===== src/rtl/mining_pkg.sv =====
// Shared miner/scanner definitions.
// Memory contract and scanner state encoding.
package mining_pkg;

  localparam int NUM_NONCES = 16;
  localparam int MEM_READ_LATENCY = 1;

  typedef logic [31:0] word_t;

  typedef enum logic [1:0] {
    S_IDLE,
    S_FETCH,
    S_DRAIN,
    S_DONE
  } scan_state_t;

endpackage


===== src/rtl/hash_result_scanner.sv =====
// Scans miner H0 results: first hit under target
// and minimum hash with its nonce.
module hash_result_scanner
  import mining_pkg::*;
#(
  parameter int NUM_NONCES = mining_pkg::NUM_NONCES,
  parameter int IDX_W =
    (NUM_NONCES > 1) ? $clog2(NUM_NONCES) : 1
) (
  input  logic        clk,
  input  logic        reset_n,
  input  logic        start,
  input  logic [15:0] result_addr,
  input  word_t       nonce_base,
  input  word_t       target,
  output logic        mem_clk,
  output logic        mem_we,
  output logic [15:0] mem_addr,
  input  word_t       mem_read_data,
  output logic        busy,
  output logic        done,
  output logic        found,
  output word_t       found_nonce,
  output word_t       min_hash,
  output word_t       min_nonce
);

  localparam logic [IDX_W-1:0] LAST = IDX_W'(NUM_NONCES - 1);

  scan_state_t state_q, state_d;
  logic accept;

  logic [15:0]      base_q;
  word_t            nonce_q;
  word_t            target_q;
  logic [IDX_W-1:0] issue_idx;
  logic             a_vld, d_vld;
  logic [IDX_W-1:0] a_idx, d_idx;
  word_t            k_nonce;

  assign mem_clk = clk;
  assign mem_we  = 1'b0;
  assign busy    = (state_q == S_FETCH) || (state_q == S_DRAIN);
  assign done    = (state_q == S_DONE);
  assign k_nonce = nonce_q + 32'(d_idx);

  always_ff @(posedge clk or negedge reset_n) begin
    if (!reset_n) state_q <= S_IDLE;
    else          state_q <= state_d;
  end

  always_comb begin
    state_d = state_q;
    accept  = 1'b0;
    unique case (state_q)
      S_IDLE, S_DONE: begin
        if (start) begin
          accept  = 1'b1;
          state_d = (NUM_NONCES == 1) ? S_DRAIN : S_FETCH;
        end
      end
      S_FETCH: if (issue_idx == LAST) state_d = S_DRAIN;
      S_DRAIN: if (d_vld && d_idx == LAST) state_d = S_DONE;
      default: state_d = S_IDLE;
    endcase
  end

  // a_* tags the address on the bus, d_* the word on read data
  always_ff @(posedge clk or negedge reset_n) begin
    if (!reset_n) begin
      base_q      <= '0;
      nonce_q     <= '0;
      target_q    <= '0;
      issue_idx   <= '0;
      a_vld       <= 1'b0;
      a_idx       <= '0;
      d_vld       <= 1'b0;
      d_idx       <= '0;
      mem_addr    <= '0;
      found       <= 1'b0;
      found_nonce <= '0;
      min_hash    <= '0;
      min_nonce   <= '0;
    end else begin
      d_vld <= a_vld;
      d_idx <= a_idx;
      a_vld <= 1'b0;
      if (accept) begin
        base_q      <= result_addr;
        nonce_q     <= nonce_base;
        target_q    <= target;
        mem_addr    <= result_addr;
        a_vld       <= 1'b1;
        a_idx       <= '0;
        issue_idx   <= IDX_W'(1);
        found       <= 1'b0;
        found_nonce <= '0;
        min_hash    <= '1;
        min_nonce   <= '0;
      end else begin
        if (state_q == S_FETCH) begin
          mem_addr  <= base_q + 16'(issue_idx);
          a_vld     <= 1'b1;
          a_idx     <= issue_idx;
          issue_idx <= issue_idx + IDX_W'(1);
        end
        if (d_vld) begin
          if (!found && mem_read_data < target_q) begin
            found       <= 1'b1;
            found_nonce <= k_nonce;
          end
          // word 0 seeds the minimum so an all-ones scan reports it
          if (d_idx == '0 || mem_read_data < min_hash) begin
            min_hash  <= mem_read_data;
            min_nonce <= k_nonce;
          end
        end
      end
    end
  end

endmodule

===== config.mk =====
export PLATFORM = ihp-sg13g2
export DESIGN_NAME = hash_result_scanner
export DESIGN_NICKNAME = d
export VERILOG_FILES = /design/src/rtl/mining_pkg.sv /design/src/rtl/hash_result_scanner.sv
export SDC_FILE = /design/constraint.sdc
export NUM_CORES = 1
export LEC_CHECK = 0
export ABC_AREA = 1
export BUFFER_PORTS_ARGS = -buffer_cell sg13g2_buf_2
export CORE_ASPECT_RATIO = 1.2
export CORE_MARGIN = 20
export CORE_UTILIZATION = 59
export DETAILED_ROUTE_END_ITERATION = 6
export PLACE_DENSITY = 0.87
export SYNTH_ARGS = -nofsm -noshare
export SYNTH_HDL_FRONTEND = slang
export SYNTH_SLANG_ARGS = --single-unit

===== constraint.sdc =====
create_clock -name clk -period 3.9 [get_ports clk]
set_input_delay 0.78 -clock clk [delete_from_list [all_inputs] [get_ports clk]]
set_output_delay 0.78 -clock clk [all_outputs]
set_load 0.01 [all_outputs]

==> results by group, run 1 <==
Run status
  – Outcome: finished, final reports clean

Setup path
  – Worst EP required: 3120 ps
  – Worst setup SP type: clock port
  – Top Family by Delay on Critical Path: buffers and inverters
  – WS Path Type: clock port to output pin
  – Crit path buf inv count: 4
  – Reg2reg end: found_nonce[31]
  – Slowest stage delay, CP: 120 ps
  – Reg-to-reg startpoint: d_idx[0]
  – Arr. time, crit path: 2330 ps
  – Crit path cell chain: buf_8 -> buf_8 -> buf_16 -> buf_2
  – CP Max Fanout: 8
  – R2R setup slack: about 1200 ps
  – Worst setup EP type: output pin
  – Reg2Reg Depth: 14
  – Slowest cell on the critical path: buf_8
  – Critical Path Most Common Cell: buf_8

Clock network
  – Postcts setup bufs: 0
  – TritonCTS clock tree: built
  – Buffer levels on the longest clock path: 3
  – Htree depth: 2
  – Root buf cell: buf_8
  – Worst skew pair latency: 300 ps
  – Total CTS buffers: 32
  – # resized after CTS: 0
  – Reg clk slew, reported paths: 20 ps
  – Hold_buf cts: 0

STA
  – Tightest Pin Transition: 439.4 ps
  – Setup_tns: 0 ps
  – RSZ-0062 raised after global routing: false
  – Clk_skew: 7.386 ps
  – Pins over their fanout limit: 0
  – Final hold viol count: 0
  – Final setup fails: 0
  – Slew Limit Fails: 0
  – Slew margin rel.: 82.47%
  – Worst Setup Slack, final: 794.4 ps

Logic synthesis
  – Synth top area cells: dfrbpq_1 56%, o21ai_1 9.2%, nand2_1 7.5%, mux2_1 4.9%, inv_1 4.9%
  – Yosys cell types: 32
  – Post-synth top cells: 209 x dfrbpq_1, 190 x nand2_1, 186 x o21ai_1, 166 x inv_1, 62 x nor2_1
  – Avg Cell Area, Syn: 16.07 µm²
  – Ys flop type: dfrbpq_1
  – Post-synthesis cell count: 1,143
  – Cell Area, Synth: 18,370 µm²
  – Most common cell in the synthesized netlist: dfrbpq_1
  – Post-synth top area cell: dfrbpq_1
  – Warnings, synthesis: 1
  – Syn Nets: between 1,000 and 1,500
  – Synth top area share: 55.74%
  – Number of synthesized register bits: 209
  – Seq/Total Area, Yosys: between 50% and 60%

Place
  – Worst slack at placement: roughly 800 ps
  – Routability cong.: roughly 0.56
  – DP Wirelength: 32.46 mm
  – Cell Area, Placed: 20,770 µm²
  – # port buffers: 230

Drt
  – DRT Wirelength: 39.85 mm
  – Initial drt markers: 629
  – DRC viols: 0
  – Vias per cell: 6.160
  – DRT antenna net count: 0
  – Routed vias: around 9,000
  – Routed length per instance: 27.39 µm
  – Initial DRT Pass Iterations: 7

Pwr
  – P_leak: 676.0 nW
  – P per Cell Area: 441.7 nW/µm²
  – Maximum vdd drop: roughly 0.0087 V
  – PnR Total Power: approximately 0.0098 W

Worst hold path
  – Min-delay src: a_vld
  – Hold Path Class: flop to flop
  – Hold Path Depth: 0
  – Hold EP: d_vld

Finish
  – Antenna diode count: 0
  – Final instance area: 22,200 µm²
  – Layout cell share with drive strength beyond 1: 19.11%
  – Final #Nets: 1,570
  – Area growth from synthesis to layout: 20.84%

Global route
  – GRT overflow: 0
  – Pin count of the biggest net entering global routing: 9
  – Global-route wire length before repair: 60.92 mm
  – Vias in the first global route: 8,844
  – Initial antenna violation count: 0
  – GRT Overall Usage: 11.06%

Die
  – Area of the core: between 30,000 and 40,000 µm²
  – Die height: 233.3 µm
  – DIE AREA: approximately 47,000 µm²
  – Die width: 201.1 µm
  – Tapcells inserted: 0
  – Initial Utilization: between 60% and 70%
  – Row count: 50
  – Io pins: 232

Run
  – Maxcap violations: 0
==> state kept, by name (all words and copies together), names as in the netlist <==
name	count
state_q	2
d_vld	1
min_nonce	32
min_hash	32
mem_addr	16
base_q	16
a_idx	4
found	1
target_q	32
issue_idx	4
found_nonce	32
d_idx	4
nonce_q	32
a_vld	1
==> cell families (layout without fill, tap and decap cells) <==
logic type | after synthesis | count (layout) | synth area share [%]
simple gates | 372 | 372 | 16.45
compound gates | 287 | 287 | 15.10
buf+inv | 217 | 529 | 7.161
flops | 209 | 209 | 55.74
mux | 51 | 51 | 5.047
xor+xnor | 6 | 6 | 0.4741
other cells | 1 | 1 | 0.03951
==> how the worst max path moves through the flow <==
stage	start	end	slack (ps)	cells after the start
6_report	clk	mem_clk	790	4
3_5_place_dp	mem_read_data[1]	min_nonce[8]	800	21
4_1_cts	clk	mem_clk	770	4
2_1_floorplan	clk	mem_clk	1100	1
3_3_place_gp	mem_read_data[1]	min_nonce[3]	930	21
5_1_grt	clk	mem_clk	740	4
==> layer usage <==
layer   wire [µm]  track usage [%]
Metal2      21120            28.26
Metal3      16910            16.73
Metal4       1814           0.3718
Metal5          0                0
==> power breakdown <==
group | switching [W] | internal, W
clock network | 0.000610 | 0.00117
logic | 0.00178 | 0.00136
registers | 0.000429 | 0.00445
total | 0.00282 | 0.00698
==> cell type report <==
| cell class | count | area (µm²) |
|---|---|---|
| flip-flops and latches | 209 | 10240 |
| clock buffers | 35 | 1442 |
| multi-input cells | 716 | 6809 |
| inverters | 166 | 903.6 |
| fillers | 1329 | 8192 |
| tie cells | 1 | 7.258 |
| repair buffers | 328 | 2798 |
==> through the flow <==
stage	hold slack [ps]	util [%]	instances
6_report	199.3	73.04	1455
3_3_place_gp	185.0	68.33	1421
4_1_cts	203.1	73.04	1455
5_1_grt	203.9	73.04	1455
2_1_floorplan	183.6	-	1143
3_5_place_dp	196.1	68.33	1421
==> cell usage in the layout, fill, tap and decap left out, types with 4 or more instances in the layout <==
cell type	n
buf_2	231
dfrbpq_1	209
nand2_1	190
o21ai_1	186
inv_1	166
buf_1	98
nor2_1	62
mux2_1	50
a21oi_1	42
nand3_1	38
a22oi_1	31
buf_16	29
a21o_1	21
nor3_1	20
nand2b_1	14
nand4_1	10
nor2b_1	8
a221oi_1	7
nand2_2	7
nor4_1	5
nand3b_1	5
xor2_1	5
buf_8	5
and2_1	4
Power figures use the tool's default switching activity.
==> run 2: changes to the inputs <==
Settings changed: CORE_UTILIZATION 59 to 55, PLACE_DENSITY 0.87 to 0.82.
Clock period 3.9 ns to 3.05 ns, I/O delays scaled along.
==> run 2 against run 1 <==
  * Global-route usage fell by 0.80 points
  * Clock-buffer cell count did not move
  * Via count fell by 1.7%
  * Total power rose by 28%
  * Largest cell class unchanged
  * Critical path depth rose by 11
==> results by group, run 2 (synthesized netlist as in run 1, its figures left out) <==
Setup path
  – Reg-to-reg startpoint: nonce_q[0]
  – WS Path Type: flop to flop
  – Slowest stage delay, CP: 310 ps (+190 ps)
  – Worst setup SP type: flop
  – Slowest cell on the critical path: nand4_1
  – Crit path cell chain: nand2_2 -> o21ai_1 -> nand2_2 -> nand3_1 -> nand4_1 -> nor3_2 -> nand4_1 -> nor3_2 -> nand4_1 -> nor2_1 -> nand2_1 -> nor2b_1 -> nor2_1 -> nor2_1 -> mux2_1
  – Arr. time, crit path: 2870 ps (+540 ps)
  – Reg2Reg Depth: 15 (+1)
  – Worst setup EP type: flop
  – Reg2reg end: min_nonce[24]
  – CP Max Fanout: 5 (-3)
  – R2R setup slack: 350 ps (-810 ps)
  – Worst EP required: 3230 ps (+110 ps)

STA
  – Final setup fails: 0 (unchanged)
  – Clk_skew: 6.262 ps (-1.124 ps)
  – Pins over their fanout limit: 0 (unchanged)
  – RSZ-0062 raised after global routing: false
  – Tcrit/Tclk final: 88.49%
  – Final hold viol count: 0 (unchanged)
  – Highest clock rate: 370.5 MHz
  – Slew Limit Fails: 0 (unchanged)
  – Tmin final: 2699 ps
  – Setup_tns: 0 ps (unchanged)
  – Tightest Pin Transition: 355.1 ps (-84.33 ps)
  – Slew margin rel.: 85.84% (+3.4 points)

Clock network
  – Htree depth: 2 (unchanged)
  – Buffer levels on the longest clock path: 3 (unchanged)
  – # resized after CTS: 0 (unchanged)
  – Hold_buf cts: 0 (unchanged)
  – Postcts setup bufs: 0 (unchanged)
  – Worst skew pair latency: 300 ps (about the same)
  – Root buf cell: buf_8
  – Reg clk slew, reported paths: 30 ps (about the same)
  – Total CTS buffers: 32 (unchanged)
  – TritonCTS clock tree: built

Die
  – Initial Utilization: 56.11% (-4.3 points)
  – Tapcells inserted: 0 (unchanged)
  – Row count: 52 (+4.0%)
  – Io pins: 232 (unchanged)
  – Die height: 240.2 µm (+3.0%)
  – Area of the core: 32,740 µm² (+7.7%)
  – Die width: 206.8 µm (+2.9%)
  – DIE AREA: 49,680 µm² (+5.9%)

Global route
  – Pin count of the biggest net entering global routing: 9 (unchanged)
  – GRT Overall Usage: 10.25% (-0.80 points)
  – Vias in the first global route: 8,877 (+0.37%)
  – Initial antenna violation count: 0 (unchanged)
  – GRT overflow: 0 (unchanged)
  – Global-route wire length before repair: 59.94 mm (-1.6%)

Drt
  – DRT Wirelength: 39.14 mm (-1.8%)
  – Metal2 WL: 20.82 mm (-1.4%)
  – Metal4 wire length: 1.524 mm (-16%)
  – Routed length per instance: 26.88 µm (-1.8%)
  – Routed vias: 8,815 (-1.7%)
  – Initial DRT Pass Iterations: 5 (-2)
  – Vias per cell: 6.054 (-1.7%)
  – DRC viols: 0 (unchanged)
  – Initial drt markers: 492 (-22%)
  – Metal3 wire len: 16.78 mm (-0.78%)
  – DRT antenna net count: 0 (unchanged)

Finish
  – Commonest non-fill, non-tap cell in the layout: buf_2
  – Final instance area: 22,200 µm² (about the same)
  – Fill cells: 1,556 (+17%)
  – Post-layout util: 67.82% (-5.2 points)
  – Layout cell share with drive strength beyond 1: 19.02% (-0.082 points)
  – Area growth from synthesis to layout: 20.87% (about the same)
  – Antenna diode count: 0 (unchanged)
  – Most frequent cells in the layout: 230 x buf_2, 209 x dfrbpq_1, 190 x nand2_1
  – Final #Nets: 1,571 (+0.064%)

Run
  – Maxcap violations: 0 (unchanged)

Place
  – DP Wirelength: 31.80 mm (-2.0%)
  – Cell Area, Placed: 20,770 µm² (about the same)
  – # port buffers: 230 (unchanged)
  – Routability cong.: 0.5824 (+3.4%)

Worst hold path
  – Min-delay src: a_vld
  – Hold Path Depth: 0 (unchanged)
  – Hold EP: d_vld
  – Hold Path Class: flop to flop

Pwr
  – P per Cell Area: 563.9 nW/µm² (+28%)
  – Maximum vdd drop: 0.01359 V (+57%)
  – P_leak: 811.3 nW (+20%)

Run status
  – Outcome: finished, final reports clean
[run 2: changes by cell type in the layout (fill, tap and decap cells not counted)]
cell	previous run	this run
buf_1	98	100
buf_2	231	230
[run 2: layer usage]
metal | vias up | track usage, % | share of wire (%)
Metal5 | - | 0 | 0.043
Metal2 | 4014 | 26.34 | 53
Metal1 | 4578 | - | -
Metal3 | 221 | 15.48 | 43
Metal4 | 2 | 0.3462 | 3.9
[run 2: stage by stage]
step	hold slack, ps	setup slack, ps	power (W)	cells
3_3_place_gp	184.9	276.2	0.01010	1422
2_1_floorplan	183.6	731.7	0.008761	1143
3_5_place_dp	186.7	170.3	0.01027	1422
4_1_cts	193.3	322.2	0.01257	1456
6_report	192.5	351.0	0.01252	1456
5_1_grt	198.5	77.21	0.01321	1456
[run 2: critical path: cells and delay by family (launching register included)]
family / cells / cell delay (ps)
mux: 1 / 130
compound gates: 1 / 160
flops: 1 / 210
simple gates: 13 / 2070
[run 2: how the worst max path moves through the flow]
stage	to	slack [ps]	startpoint	depth (start not counted)
after floorplan	min_hash[10]	730	mem_read_data[27]	17
final	min_nonce[24]	350	nonce_q[0]	15
after CTS	min_nonce[24]	320	nonce_q[0]	15
after global placement	min_nonce[8]	280	mem_read_data[1]	21
after global routing	min_nonce[24]	80	nonce_q[0]	15
after detailed placement	min_nonce[8]	170	mem_read_data[1]	21
[run 2: area by class of cell]
class / count / area, µm² / share of cell area, %
inverter: 166 / 903.6 / 4.069
clock buffer: 35 / 1442 / 6.496
timing repair buffer: 329 / 2803 / 12.62
tie: 1 / 7.258 / 0.03269
multi-input combinational: 716 / 6809 / 30.67
sequential: 209 / 10240 / 46.11
[run 2: power by group]
part           internal (W)  total, W  switching, W
clock network       0.00150   0.00228      0.000784
registers           0.00569   0.00623      0.000536
logic               0.00174   0.00401       0.00227
==> run 3: changes to the inputs <==
Settings changed: CORE_UTILIZATION 55 to 50, PLACE_DENSITY 0.82 to 0.78.
Clock period 3.05 ns to 2.27 ns, I/O delays scaled along.
==> run 3 against run 2 <==
  * The run now ends with setup timing unresolved
  * Total power is 40% higher
  * Core utilization decreased by 2.6 points
  * Clock power is 35% higher
  * Sequential cell count did not move
==> results by group, run 3 (synthesized netlist as in run 1, its figures left out) <==
Run status
  – Outcome: complete, but fails checks
  – Violated checks: setup timing

Setup path
  – Worst setup EP type: flop
  – Reg2Reg Depth: 28 (+13)
  – Worst EP required: 2460 ps (-770 ps)
  – CP Max Fanout: 3 (-2)
  – Arr. time, crit path: 2640 ps (-230 ps)
  – Slowest cell on the critical path: dfrbpq_2
  – Critical Path Most Common Cell: buf_1
  – Slowest stage delay, CP: 190 ps (-120 ps)
  – WS Path Type: flop to flop
  – R2R setup slack: -180 ps (-530 ps)
  – Worst setup SP type: flop

STA
  – Pins over their fanout limit: 0 (unchanged)
  – Slew margin rel.: 85.12% (-0.72 points)
  – Tcrit/Tclk final: 108.1% (+20 points)
  – Slew Limit Fails: 0 (unchanged)
  – Final setup fails: 1 (+1)
  – Tightest Pin Transition: 373.2 ps (+18.07 ps)
  – Setup_tns: -183.4 ps (-183.4 ps)
  – RSZ-0062 raised after global routing: true
  – Highest clock rate: 407.6 MHz (+10%)
  – Final hold viol count: 0 (unchanged)
  – Tmin final: 2453 ps (-245.6 ps)
  – Worst Setup Slack, final: -183.4 ps (-534.4 ps)
  – Clk_skew: 7.839 ps (+1.577 ps)

Place
  – # port buffers: 230 (unchanged)
  – Dpl cells: 1,451 (+2.0%)
  – DP Wirelength: 32.86 mm (+3.3%)
  – Routability cong.: 0.5265 (-9.6%)
  – Worst slack at placement: -17.52 ps (-187.9 ps)

Clock network
  – Buffer levels on the longest clock path: 3 (unchanged)
  – Root buf cell: buf_8
  – Worst skew pair latency: 300 ps (about the same)
  – Htree depth: 2 (unchanged)
  – TritonCTS clock tree: built
  – Total CTS buffers: 32 (unchanged)
  – Reg clk slew, reported paths: 30 ps (about the same)

Die
  – DIE AREA: 53,740 µm² (+8.2%)
  – Die height: 250.0 µm (+4.1%)
  – Die width: 215.0 µm (+3.9%)
  – Io pins: 232 (unchanged)
  – Initial Utilization: 51.51% (-4.6 points)
  – Area of the core: 35,660 µm² (+8.9%)
  – Tapcells inserted: 0 (unchanged)
  – Row count: 54 (+3.8%)

Global route
  – Pin count of the biggest net entering global routing: 9 (unchanged)
  – Global-route wire length before repair: 61.09 mm (+1.9%)
  – Metal2 GRT Util: 24.67% (-1.7 points)
  – Vias in the first global route: 8,932 (+0.62%)
  – Grt Metal4 use: 0.2872% (-0.059 points)
  – Initial antenna violation count: 0 (unchanged)
  – Metal3 Use GR: 14.97% (-0.51 points)
  – GRT overflow: 0 (unchanged)
  – Global route hottest layer: Metal2
  – GRT Overall Usage: 9.728% (-0.53 points)

Drt
  – Routed vias: 9,190 (+4.3%)
  – DRT antenna net count: 0 (unchanged)
  – DRC viols: 0 (unchanged)
  – Vias per cell: 5.895 (-2.6%)
  – Initial drt markers: 554 (+13%)
  – Routed length per instance: 26.85 µm (-0.12%)
  – DRT Wirelength: 41.86 mm (+6.9%)
  – Initial DRT Pass Iterations: 5 (unchanged)

Finish
  – Layout cell share with drive strength beyond 1: 21.42% (+2.4 points)
  – Post-layout util: 65.21% (-2.6 points)
  – Antenna diode count: 0 (unchanged)
  – Commonest non-fill, non-tap cell in the layout: buf_2
  – Non-Filler Instances: 1,559 (+7.1%)
  – Area growth from synthesis to layout: 26.59%
  – Final #Nets: 1,674 (+6.6%)
  – Most frequent cells in the layout: 246 x buf_2, 205 x dfrbpq_1, 186 x o21ai_1

Pwr
  – PnR Total Power: 0.01754 W (+40%)
  – Maximum vdd drop: 0.01191 V (-12%)
  – P_leak: 939.1 nW (+16%)
  – P per Cell Area: 754.2 nW/µm² (+34%)

Run
  – Maxcap violations: 0 (unchanged)

Worst hold path
  – Hold Path Depth: 0 (unchanged)
  – Hold Path Class: flop to flop
[run 3: path summary, 6_finish.rpt]
check,start,endpoint
worst min register to register,a_vld,d_vld
min in group asynchronous,reset_n,nonce_q[8]
worst min-delay path,a_vld,d_vld
worst max register to register,nonce_q[0],nonce_q[0]
worst max-delay path,nonce_q[0],nonce_q[0]
max in group asynchronous,reset_n,a_vld
[run 3: area by class of cell]
cell class,count,area (µm²)
Multi-Input combinational cell,716,6886
Timing Repair Buffer,432,3763
Fill cell,1763,12410
Sequential cell,209,10250
Clock buffer,35,1442
Tie cell,1,7.258
Inverter,166,910.8
[run 3: report_power, final]
group | internal [W] | total (W) | switching, W
Combinational | 0.00281 | 0.00610 | 0.00328
Sequential | 0.00766 | 0.00837 | 0.000711
Clock | 0.00201 | 0.00308 | 0.00106
[run 3: routing by layer]
metal | up-vias | routed length [µm]
Metal5 | - | 11
Metal4 | 4 | 1607
Metal3 | 248 | 17630
Metal2 | 4149 | 22610
Metal1 | 4789 | -
[run 3: metrics by stage]
step / area, µm² / hold slack (ps)
6_report: 23260 / 193.8
5_1_grt: 23260 / 203.5
4_1_cts: 22640 / 190.5
3_5_place_dp: 21180 / 186.0
3_3_place_gp: 21180 / 185.0
2_1_floorplan: 18370 / 183.6
[run 3: timing repair]
item	in CTS	in global routing
hold buffers	0	0
setup buffers	3	71
cloned	0	0
pin swaps	2	15
gates resized for setup	0	28
setup endpoints to repair	6	36
[run 3: worst max-delay path: cells and delay by family, from the launching register on]
kind     cells  cell delay (ps)
buf+inv     27             2060
flops        1              190
mux          1              110
